--- src/rtl/flash_req_arbiter.sv ---
// flash_req_arbiter: shares one SPI flash read port between icache and dcache.
// dcache wins ties, but after STARVE_MAX back-to-back dcache grants with icache
// waiting, icache is forced through. One flash word per grant, with range
// check, timeout, cancel and a 2-cycle quiet gap after every transaction.
module flash_req_arbiter #(
   parameter int                ADDR_W     = 20,
   parameter int                DATA_W     = 32,
   parameter logic [ADDR_W-1:0] ADDR_LIMIT = 20'hAFFFF,
   parameter int                TIMEOUT    = 255,
   parameter int                STARVE_MAX = 4
) (
   input  logic              CLK,
   input  logic              reset,
   input  logic              i_req,
   input  logic [ADDR_W-1:0] i_addr,
   output logic              i_ready,
   output logic              i_err,
   input  logic              d_req,
   input  logic [ADDR_W-1:0] d_addr,
   output logic              d_ready,
   output logic              d_err,
   output logic [DATA_W-1:0] rdata,
   output logic              flash_req,
   output logic [ADDR_W-1:0] flash_addr,
   input  logic              flash_ready,
   input  logic [DATA_W-1:0] flash_data,
   output logic [1:0]        grant,
   output logic              busy
);

   localparam int TW = $clog2(TIMEOUT + 1);
   localparam int SW = $clog2(STARVE_MAX + 1);

   localparam logic [1:0] G_NONE = 2'b00;
   localparam logic [1:0] G_D    = 2'b01;
   localparam logic [1:0] G_I    = 2'b10;

   typedef enum logic [2:0] {
      S_IDLE,
      S_ISSUE,
      S_RESP,
      S_ERR,
      S_GAP
   } state_t;

   state_t            state_q, state_d;
   logic [1:0]        grant_q, grant_d;
   logic [ADDR_W-1:0] addr_q, addr_d;
   logic [DATA_W-1:0] rdata_q, rdata_d;
   logic [TW-1:0]     tcnt_q, tcnt_d;
   logic [SW-1:0]     starve_q, starve_d;
   logic              gap_q, gap_d;

   logic              own_req;
   logic              new_grant;
   logic [ADDR_W-1:0] sel_addr;

   // Next-state: arbitration in IDLE, flash handshake in ISSUE, response, gap.
   always_comb begin
      state_d   = state_q;
      grant_d   = grant_q;
      addr_d    = addr_q;
      rdata_d   = rdata_q;
      tcnt_d    = tcnt_q;
      starve_d  = starve_q;
      gap_d     = gap_q;
      new_grant = 1'b0;
      sel_addr  = '0;
      own_req   = grant_q[1] ? i_req : d_req;

      case (state_q)
         S_IDLE: begin
            if (i_req && (!d_req || starve_q == SW'(STARVE_MAX))) begin
               new_grant = 1'b1;
               grant_d   = G_I;
               sel_addr  = i_addr;
               starve_d  = '0;
            end else if (d_req) begin
               new_grant = 1'b1;
               grant_d   = G_D;
               sel_addr  = d_addr;
               if (!i_req)
                  starve_d = '0;
               else if (starve_q != SW'(STARVE_MAX))
                  starve_d = starve_q + 1'b1;
            end
            if (new_grant) begin
               addr_d = sel_addr;
               tcnt_d = '0;
               if (sel_addr > ADDR_LIMIT) begin
                  rdata_d = '0;
                  state_d = S_ERR;
               end else begin
                  state_d = S_ISSUE;
               end
            end
         end
         S_ISSUE: begin
            // Cancel beats a same-cycle flash_ready; the word is discarded.
            if (!own_req) begin
               grant_d = G_NONE;
               gap_d   = 1'b0;
               state_d = S_GAP;
            end else if (flash_ready) begin
               rdata_d = flash_data;
               state_d = S_RESP;
            end else if (tcnt_q == TW'(TIMEOUT - 1)) begin
               rdata_d = '0;
               state_d = S_ERR;
            end else begin
               tcnt_d = tcnt_q + 1'b1;
            end
         end
         S_RESP, S_ERR: begin
            grant_d = G_NONE;
            gap_d   = 1'b0;
            state_d = S_GAP;
         end
         S_GAP: begin
            if (gap_q)
               state_d = S_IDLE;
            else
               gap_d = 1'b1;
         end
         default: begin
            grant_d = G_NONE;
            state_d = S_IDLE;
         end
      endcase
   end

   // State register; reset mid-transaction simply abandons it.
   always_ff @(posedge CLK) begin
      if (reset) begin
         state_q  <= S_IDLE;
         grant_q  <= G_NONE;
         addr_q   <= '0;
         rdata_q  <= '0;
         tcnt_q   <= '0;
         starve_q <= '0;
         gap_q    <= 1'b0;
      end else begin
         state_q  <= state_d;
         grant_q  <= grant_d;
         addr_q   <= addr_d;
         rdata_q  <= rdata_d;
         tcnt_q   <= tcnt_d;
         starve_q <= starve_d;
         gap_q    <= gap_d;
      end
   end

   // Outputs decode straight from registered state, so they are glitch-free.
   always_comb begin
      flash_req  = (state_q == S_ISSUE);
      flash_addr = addr_q;
      rdata      = rdata_q;
      grant      = grant_q;
      busy       = (state_q != S_IDLE);
      i_ready    = ((state_q == S_RESP) || (state_q == S_ERR)) && (grant_q == G_I);
      d_ready    = ((state_q == S_RESP) || (state_q == S_ERR)) && (grant_q == G_D);
      i_err      = (state_q == S_ERR) && (grant_q == G_I);
      d_err      = (state_q == S_ERR) && (grant_q == G_D);
   end

endmodule

--- config.mk ---
export PLATFORM = asap7
export DESIGN_NAME = flash_req_arbiter
export DESIGN_NICKNAME = d
export VERILOG_FILES = /design/src/rtl/flash_req_arbiter.sv
export SDC_FILE = /design/constraint.sdc
export NUM_CORES = 1
export LEC_CHECK = 0
export BUFFER_PORTS_ARGS = -buffer_cell BUFx3_ASAP7_75t_R
export CORE_UTILIZATION = 49
export CORNER = TC
export CTS_BUF_LIST = BUFx8_ASAP7_75t_R BUFx16f_ASAP7_75t_R
export CTS_CLUSTER_SIZE = 14
export DETAILED_ROUTE_END_ITERATION = 16
export PLACE_DENSITY_LB_ADDON = 0.25
export SLEW_MARGIN = 20
export SYNTH_ARGS = -nofsm -noshare
export SYNTH_HDL_FRONTEND = slang
export SYNTH_SLANG_ARGS = --single-unit
--- constraint.sdc ---
# times in ps, capacitances in fF
create_clock -name CLK -period 270 [get_ports CLK]
set_input_delay 0 -clock CLK [delete_from_list [all_inputs] [get_ports CLK]]
set_output_delay 0 -clock CLK [all_outputs]
set_load 1 [all_outputs]
==> impl_metrics.csv, run 1 <==
group,metric,value,unit
detailed_routing,drt_iter0_markers,62,
logic_synthesis,ys_seq_elements,69,
worst_setup_path,setup.worst_path.class,"reg2reg",
detailed_routing,drt-total-wl,1393,um
timing,drv_slew,0,
cts,root_buffer,"BUFx8",
timing,setup_viol,0,
pwr,pwr-share-comb,37.9,%
logic_synthesis,synth_fp_nets,574,
timing,skew,3.061,ps
worst_setup_path,ff2ff_setup_slack,7,ps
timing,rsz0062_at_grt,"yes",
pwr,seqPwrFrac,34.2,%
hold_path,min_path_type,"in2reg",
detailed_routing,vias,5026,
worst_setup_path,worstPathBufferInverterCount,1,
detailed_routing,routedWlPerCell,1.890,um
worst_setup_path,path_depth,6,
logic_synthesis,ys_seq_area_share,31.73,%
global_routing,first_global_vias,4970,
timing,clock.fmax,3.802,GHz
logic_synthesis,ys_async_sr_fraction,0,%
global_routing,grt_use_total,9.628,%
logic_synthesis,syn_avg_cell_area,0.1276,sq um
outcome,status,"complete, no violations",
cts,clk_pin_slew,16,ps
cells_and_area,antennaDiodeCount,0,
die,io_pins,137,
detailed_routing,via_per_inst,6.820,
die,core,125.5,sq um
logic_synthesis,synth_ff_type,"DFFHQNx1",
logic_synthesis,yosysMostFrequentCell,"DFFHQNx1",
pwr,p_int,749.0,uW
placement,place_inst,713,
flow_run,drv_cap,0,
die,die_y,13.38,um
cells_and_area,fillers,620,
logic_synthesis,ys_types,37,
pwr,power_per_cell_area,12920,nW/um^2
placement,io_buffers,136,
cells_and_area,areaGrowthSynthToFinish,36.33,%
cts,clk_path_buf_depth,2,
global_routing,grt_max_degree,36,
timing,min_period_over_period,97.41,%
worst_setup_path,crit_fanout,12,
worst_setup_path,critPathTopFamily,"simple AND/OR/NAND/NOR gates",
logic_synthesis,synth.area.top_cells,"DFFHQNx1 (32%), AO31x2 (13%), AND3x1 (6.5%)",
cts,clkLatencyLatePin,54,ps
timing,slew_headroom,58.51,%
worst_setup_path,startpoint_type,"register",
cts,clock_sinks,69,
logic_synthesis,yosys_warnings,1,
worst_setup_path,worstPathCellList,"NOR2x1, AND5x2, OA211x2, BUFx6f, AND5x2, AO31x2",
cells_and_area,fin_util,68.86,%
pwr,power_frac_clock,27.9,%
logic_synthesis,yosysTopAreaCellShare,31.73,%
pwr,p_switching,367.4,uW
global_routing,grt.overflow.total,0,
worst_setup_path,critPathRequiredTime,311,ps
die,start_util,50.51,%
timing,worstMarginPinSlew,132.8,ps
cells_and_area,drive_gt1_share,54.35,%
cts,htreeDepth,3,
die,die_x,13.38,um
worst_setup_path,rr_worst_depth,6,
worst_setup_path,cp_slowest_cell,"DFFHQNx1",
cts,cts_buffers,9,
logic_synthesis,netlist_instances,497,
die,dieArea,178.9,sq um
worst_setup_path,critical_path.most_common_cell,"AND5x2",
hold_path,hold_path_depth,4,
detailed_routing,postRouteAntennaNets,0,
placement,gp_congestion,0.5494,
worst_setup_path,slowest_delay,57,ps
worst_setup_path,worstPathArrival,304,ps
pwr,peakVddDrop,3.820,mV
detailed_routing,dr.pass1.iters,3,
detailed_routing,drc,0,
cells_and_area,finalNetCount,727,
logic_synthesis,synth_area_leader_cell,"DFFHQNx1",
global_routing,grt_pass1_wl,2245,um
cts,cts_tree,"built",
pwr,p_leak,82.67,nW
timing,fin_crit,263.0,ps
placement,hpwl,1073,um
cells_and_area,final_cells,737,
timing,finalHoldViolCount,0,
logic_synthesis,netlist_area,63.41,sq um
logic_synthesis,synth_common_cells,"DFFHQNx1 (69), INVx1 (67), AND3x1 (47)",
die,rows,41,
worst_setup_path,critPathCaptureType,"register",
pwr,power_switching_share,32.91,%
## power groups by stage
| stage | combinational, mW | clock, mW | sequential, mW |
|---|---|---|---|
| 2_1_floorplan | 0.307 | 0 | 0.390 |
| 3_3_place_gp | 0.416 | 0 | 0.392 |
| 3_5_place_dp | 0.419 | 0 | 0.392 |
| 4_1_cts | 0.422 | 0.314 | 0.382 |
| 5_1_grt | 0.443 | 0.323 | 0.383 |
| 6_report | 0.424 | 0.311 | 0.381 |
## per-layer routing
metal / up-vias / routed length (um) / part of all wire [%] / GRT usage, %
M2: 2616 / 525 / 38 / 20.52
M7: - / 0 / 0 / 0
M1: 2041 / - / - / -
M6: 0 / 0 / 0 / 0
M3: 293 / 657 / 47 / 18.88
M4: 76 / 135 / 9.7 / 3.946
M5: 0 / 75 / 5.4 / 3.912
## path summary, 6_finish.rpt
path,start,end
setup / recovery,tcnt_q[4]$_SDFFE_PP0P_,rdata[31]$_SDFFE_PP0P_
setup reg to reg,tcnt_q[4]$_SDFFE_PP0P_,rdata[31]$_SDFFE_PP0P_
hold / removal,flash_data[1],rdata[1]$_SDFFE_PP0P_
hold reg to reg,tcnt_q[4]$_SDFFE_PP0P_,tcnt_q[4]$_SDFFE_PP0P_
## metrics by stage
| stage | hold slack (ps) | setup TNS, ps | setup WS (ps) | area (sq um) | total power, mW |
|---|---|---|---|---|---|
| final | 2.798 | 0 | 6.989 | 86.44 | 1.116 |
| after CTS | 1.550 | 0 | 3.151 | 86.11 | 1.118 |
| after detailed placement | 24.57 | -0.8780 | -0.8780 | 82.96 | 0.8110 |
| after floorplan | 26.62 | -177.7 | -9.822 | 68.66 | 0.6972 |
| after global placement | 24.30 | 0 | 3.807 | 82.96 | 0.8081 |
| after global routing | 0.8780 | -1.181 | -1.110 | 86.44 | 1.149 |
## registers in the layout, indices dropped and copies added, names as in the netlist
name / count
rdata: 32
flash_addr: 20
tcnt_q: 8
starve_q: 3
state_q: 3
grant: 2
gap_q: 1
## layout make-up
| type | instances | area, sq um | share of cell area (%) |
|---|---|---|---|
| Clock buffer | 12 | 2.391 | 2.766 |
| Clock inverter | 4 | 0.3937 | 0.4554 |
| Inverter | 69 | 3.091 | 3.576 |
| Multi-Input combinational cell | 311 | 40.98 | 47.41 |
| Sequential cell | 69 | 20.12 | 23.28 |
| Tap cell | 82 | 2.391 | 2.766 |
| Timing Repair Buffer | 190 | 17.07 | 19.75 |
## repair_timing
action | in CTS | in global routing
endpoints found under the setup margin | 0 | 31
setup buffers | 0 | 3
hold endpoints to repair | 7 | 0
hold buffers | 5 | 0
resized for setup | 0 | 3
## cells by family after synthesis
| kind of cell | after synthesis | share of synthesized area (%) |
|---|---|---|
| compound gates | 98 | 24.47 |
| buf+inv | 117 | 11.93 |
| simple gates | 213 | 31.87 |
| flops | 69 | 31.73 |
## layout by cell type (no fill, tap or decap), types with 5 or more instances in the layout
| cell | n |
|---|---|
| AND2x2 | 45 |
| AND3x1 | 46 |
| AND5x1 | 5 |
| AND5x2 | 31 |
| AO21x1 | 16 |
| AO31x2 | 35 |
| AOI21x1 | 5 |
| BUFx2 | 5 |
| BUFx3 | 175 |
| BUFx6f | 8 |
| BUFx8 | 10 |
| DFFHQNx1 | 69 |
| INVx1 | 67 |
| NAND2x1 | 12 |
| NOR2x1 | 39 |
| OA211x2 | 22 |
| OA21x2 | 5 |
| OAI21x1 | 5 |
| OR3x1 | 23 |
## worst min-delay path: stages
cell and delay (ps):
BUFx3 13, AND2x2 19, AND5x1 24, AO31x2 13
Power figures use the tool's default switching activity.
==> run 2, diff against run 1 <==
BUFFER_PORTS_ARGS = -buffer_cell BUFx2_ASAP7_75t_R   (was -buffer_cell BUFx3_ASAP7_75t_R)
==> run 2 against run 1 <==
Against the previous run: sequential cell count did not move; global-route usage hardly changed; maximum frequency down 2.6%; first-iteration DRC count up 45%; wire length is 2.1% higher; combinational power is 3% lower; cell count increased by 0.14%; sequential power about the same; clock power shrank 9.6%; count of clock-buffer cells in the layout stayed put; largest cell class unchanged.
==> impl_metrics.csv, run 2 (same netlist as run 1, synthesis figures left out) <==
group,metric,value,unit
worst_setup_path,startpoint_type,"register",
placement,place_inst,708,
timing,worst_slack,0.02259,ps
cts,clk_pin_slew,16,ps
cts,clk_path_buf_depth,2,
global_routing,grt_max_degree,42,
cts,cts_buffers,9,
timing,drv_slew,0,
worst_setup_path,r2r_start,"tcnt_q[4]$_SDFFE_PP0P_",
detailed_routing,wl_m4,145,um
pwr,power_per_cell_area,12670,nW/um^2
die,start_util,50.51,%
timing,fin_crit,270.0,ps
outcome,status,"complete, no violations",
cells_and_area,fin_area,84.74,sq um
detailed_routing,routedWlPerCell,1.927,um
global_routing,grt.overflow.total,0,
detailed_routing,postRouteAntennaNets,0,
cells_and_area,fin_util,67.50,%
hold_path,whs_endpoint,"rdata[5]$_SDFFE_PP0P_",
placement,gp_congestion,0.5534,
worst_setup_path,critPathTopFamily,"simple AND/OR/NAND/NOR gates",
timing,fin_setup_tns,0,ps
timing,hold_slack,5.814,ps
pwr,peakVddDrop,3.856,mV
cells_and_area,layout_commonest_cell,"BUFx2",
placement,pre_cts_ws,-4.635,ps
worst_setup_path,setup.worst_path.class,"reg2reg",
worst_setup_path,worstPathArrival,312,ps
timing,clock.fmax,3.704,GHz
cts,clock_sinks,69,
placement,io_buffers,136,
hold_path,min_path_type,"in2reg",
timing,worstMarginPinSlew,153.2,ps
pwr,p_total,1.074,mW
detailed_routing,dr_wl_m3,664,um
worst_setup_path,worstPathCellList,"NOR2x1, AND5x2, OA211x2, BUFx6f, AND5x2, AO31x2",
cells_and_area,areaGrowthSynthToFinish,33.64,%
worst_setup_path,ff2ff_setup_slack,0.02,ps
global_routing,first_global_vias,4843,
cells_and_area,layout_common_cells,"BUFx2 (138), DFFHQNx1 (69), INVx1 (66)",
detailed_routing,m2_length,535,um
cts,htreeDepth,3,
worst_setup_path,worstPathBufferInverterCount,1,
detailed_routing,drt-total-wl,1422,um
pwr,p_leak,77.20,nW
timing,setup_viol,0,
cells_and_area,largest_register_ffs,32,
worst_setup_path,critical_path.most_common_cell,"AND5x2",
hold_path,hold_path_depth,4,
worst_setup_path,r2r-end,"rdata[1]$_SDFFE_PP0P_",
cells_and_area,antennaDiodeCount,0,
worst_setup_path,slowest_delay,57,ps
cells_and_area,final_cells,738,
worst_setup_path,cp_slowest_cell,"DFFHQNx1",
detailed_routing,vias,5098,
timing,rsz0062_at_grt,"yes",
cts,clkLatencyLatePin,54,ps
global_routing,grt_pass1_wl,2244,um
die,rows,41,
flow_run,drv_cap,0,
detailed_routing,via_per_inst,6.908,
worst_setup_path,critPathCaptureType,"register",
die,io_pins,137,
worst_setup_path,critPathRequiredTime,312,ps
detailed_routing,drc,0,
timing,slew_headroom,52.11,%
die,dieArea,178.9,sq um
timing,min_period_over_period,99.99,%
cells_and_area,drive_gt1_share,54.88,%
timing,skew,3.287,ps
cells_and_area,finalNetCount,728,
detailed_routing,dr.pass1.iters,4,
hold_path,hp-start,"flash_data[5]",
timing,finalHoldViolCount,0,
detailed_routing,drt_iter0_markers,90,
global_routing,grt_use_total,9.649,%
placement,hpwl,1061,um
die,die_x,13.38,um
die,core,125.5,sq um
cts,root_buffer,"BUFx8",
die,die_y,13.38,um
cts,cts_tree,"built",
worst_setup_path,rr_worst_depth,6,
worst_setup_path,crit_fanout,6,
placement,placedInstanceArea,80.50,sq um
[run 2: per-layer routing]
metal / up-vias / GRT usage [%] / share of wire, %
M6: 0 / 0 / 0
M5: 0 / 4.425 / 5.4
M7: - / 0 / 0
M1: 2043 / - / -
M3: 327 / 18.78 / 47
M2: 2645 / 21.05 / 38
M4: 83 / 3.143 / 10
[run 2: layout make-up]
type                    count  area (sq um)
clock inverters             4        0.2187
inverters                  69         3.120
flip-flops and latches     69         20.12
fillers                   635         40.79
well taps                  82         2.391
multi-input cells         311         41.33
clock buffers              12         2.245
repair buffers            191         15.31
[run 2: how the worst max path moves through the flow]
stage / startpoint / to / slack (ps) / cells past startpoint
4_1_cts: tcnt_q[6]$_SDFFE_PP0P_ / rdata[19]$_SDFFE_PP0P_ / 3 / 6
6_report: tcnt_q[4]$_SDFFE_PP0P_ / rdata[1]$_SDFFE_PP0P_ / 0.02 / 6
5_1_grt: tcnt_q[4]$_SDFFE_PP0P_ / rdata[0]$_SDFFE_PP0P_ / -6 / 6
3_5_place_dp: tcnt_q[6]$_SDFFE_PP0P_ / rdata[19]$_SDFFE_PP0P_ / -5 / 6
3_3_place_gp: tcnt_q[4]$_SDFFE_PP0P_ / rdata[19]$_SDFFE_PP0P_ / 2 / 6
2_1_floorplan: tcnt_q[6]$_SDFFE_PP0P_ / rdata[19]$_SDFFE_PP0P_ / -10 / 6
[run 2: worst reg2reg max path, stage delays in order, from the launching register on]
cell and delay, ps:
DFFHQNx1 57, NOR2x1 21, AND5x2 44, OA211x2 41, BUFx6f 28, AND5x2 42
AO31x2 26
[run 2: report_power, final]
part / internal, mW / leakage [nW] / switching, mW / total (mW)
Combinational: 0.184 / 58.6 / 0.227 / 0.412
Sequential: 0.366 / 15.3 / 0.0154 / 0.382
Clock: 0.166 / 3.32 / 0.115 / 0.281
[run 2: repair_timing]
item / 4_1_cts / 5_1_grt
endpoints found under the hold margin: 3 / 0
gates cloned: 0 / 2
setup buffers: 1 / 9
endpoints found under the setup margin: 13 / 32
resized for setup: 3 / 7
pin swaps: 0 / 5
hold buffers: 2 / 0
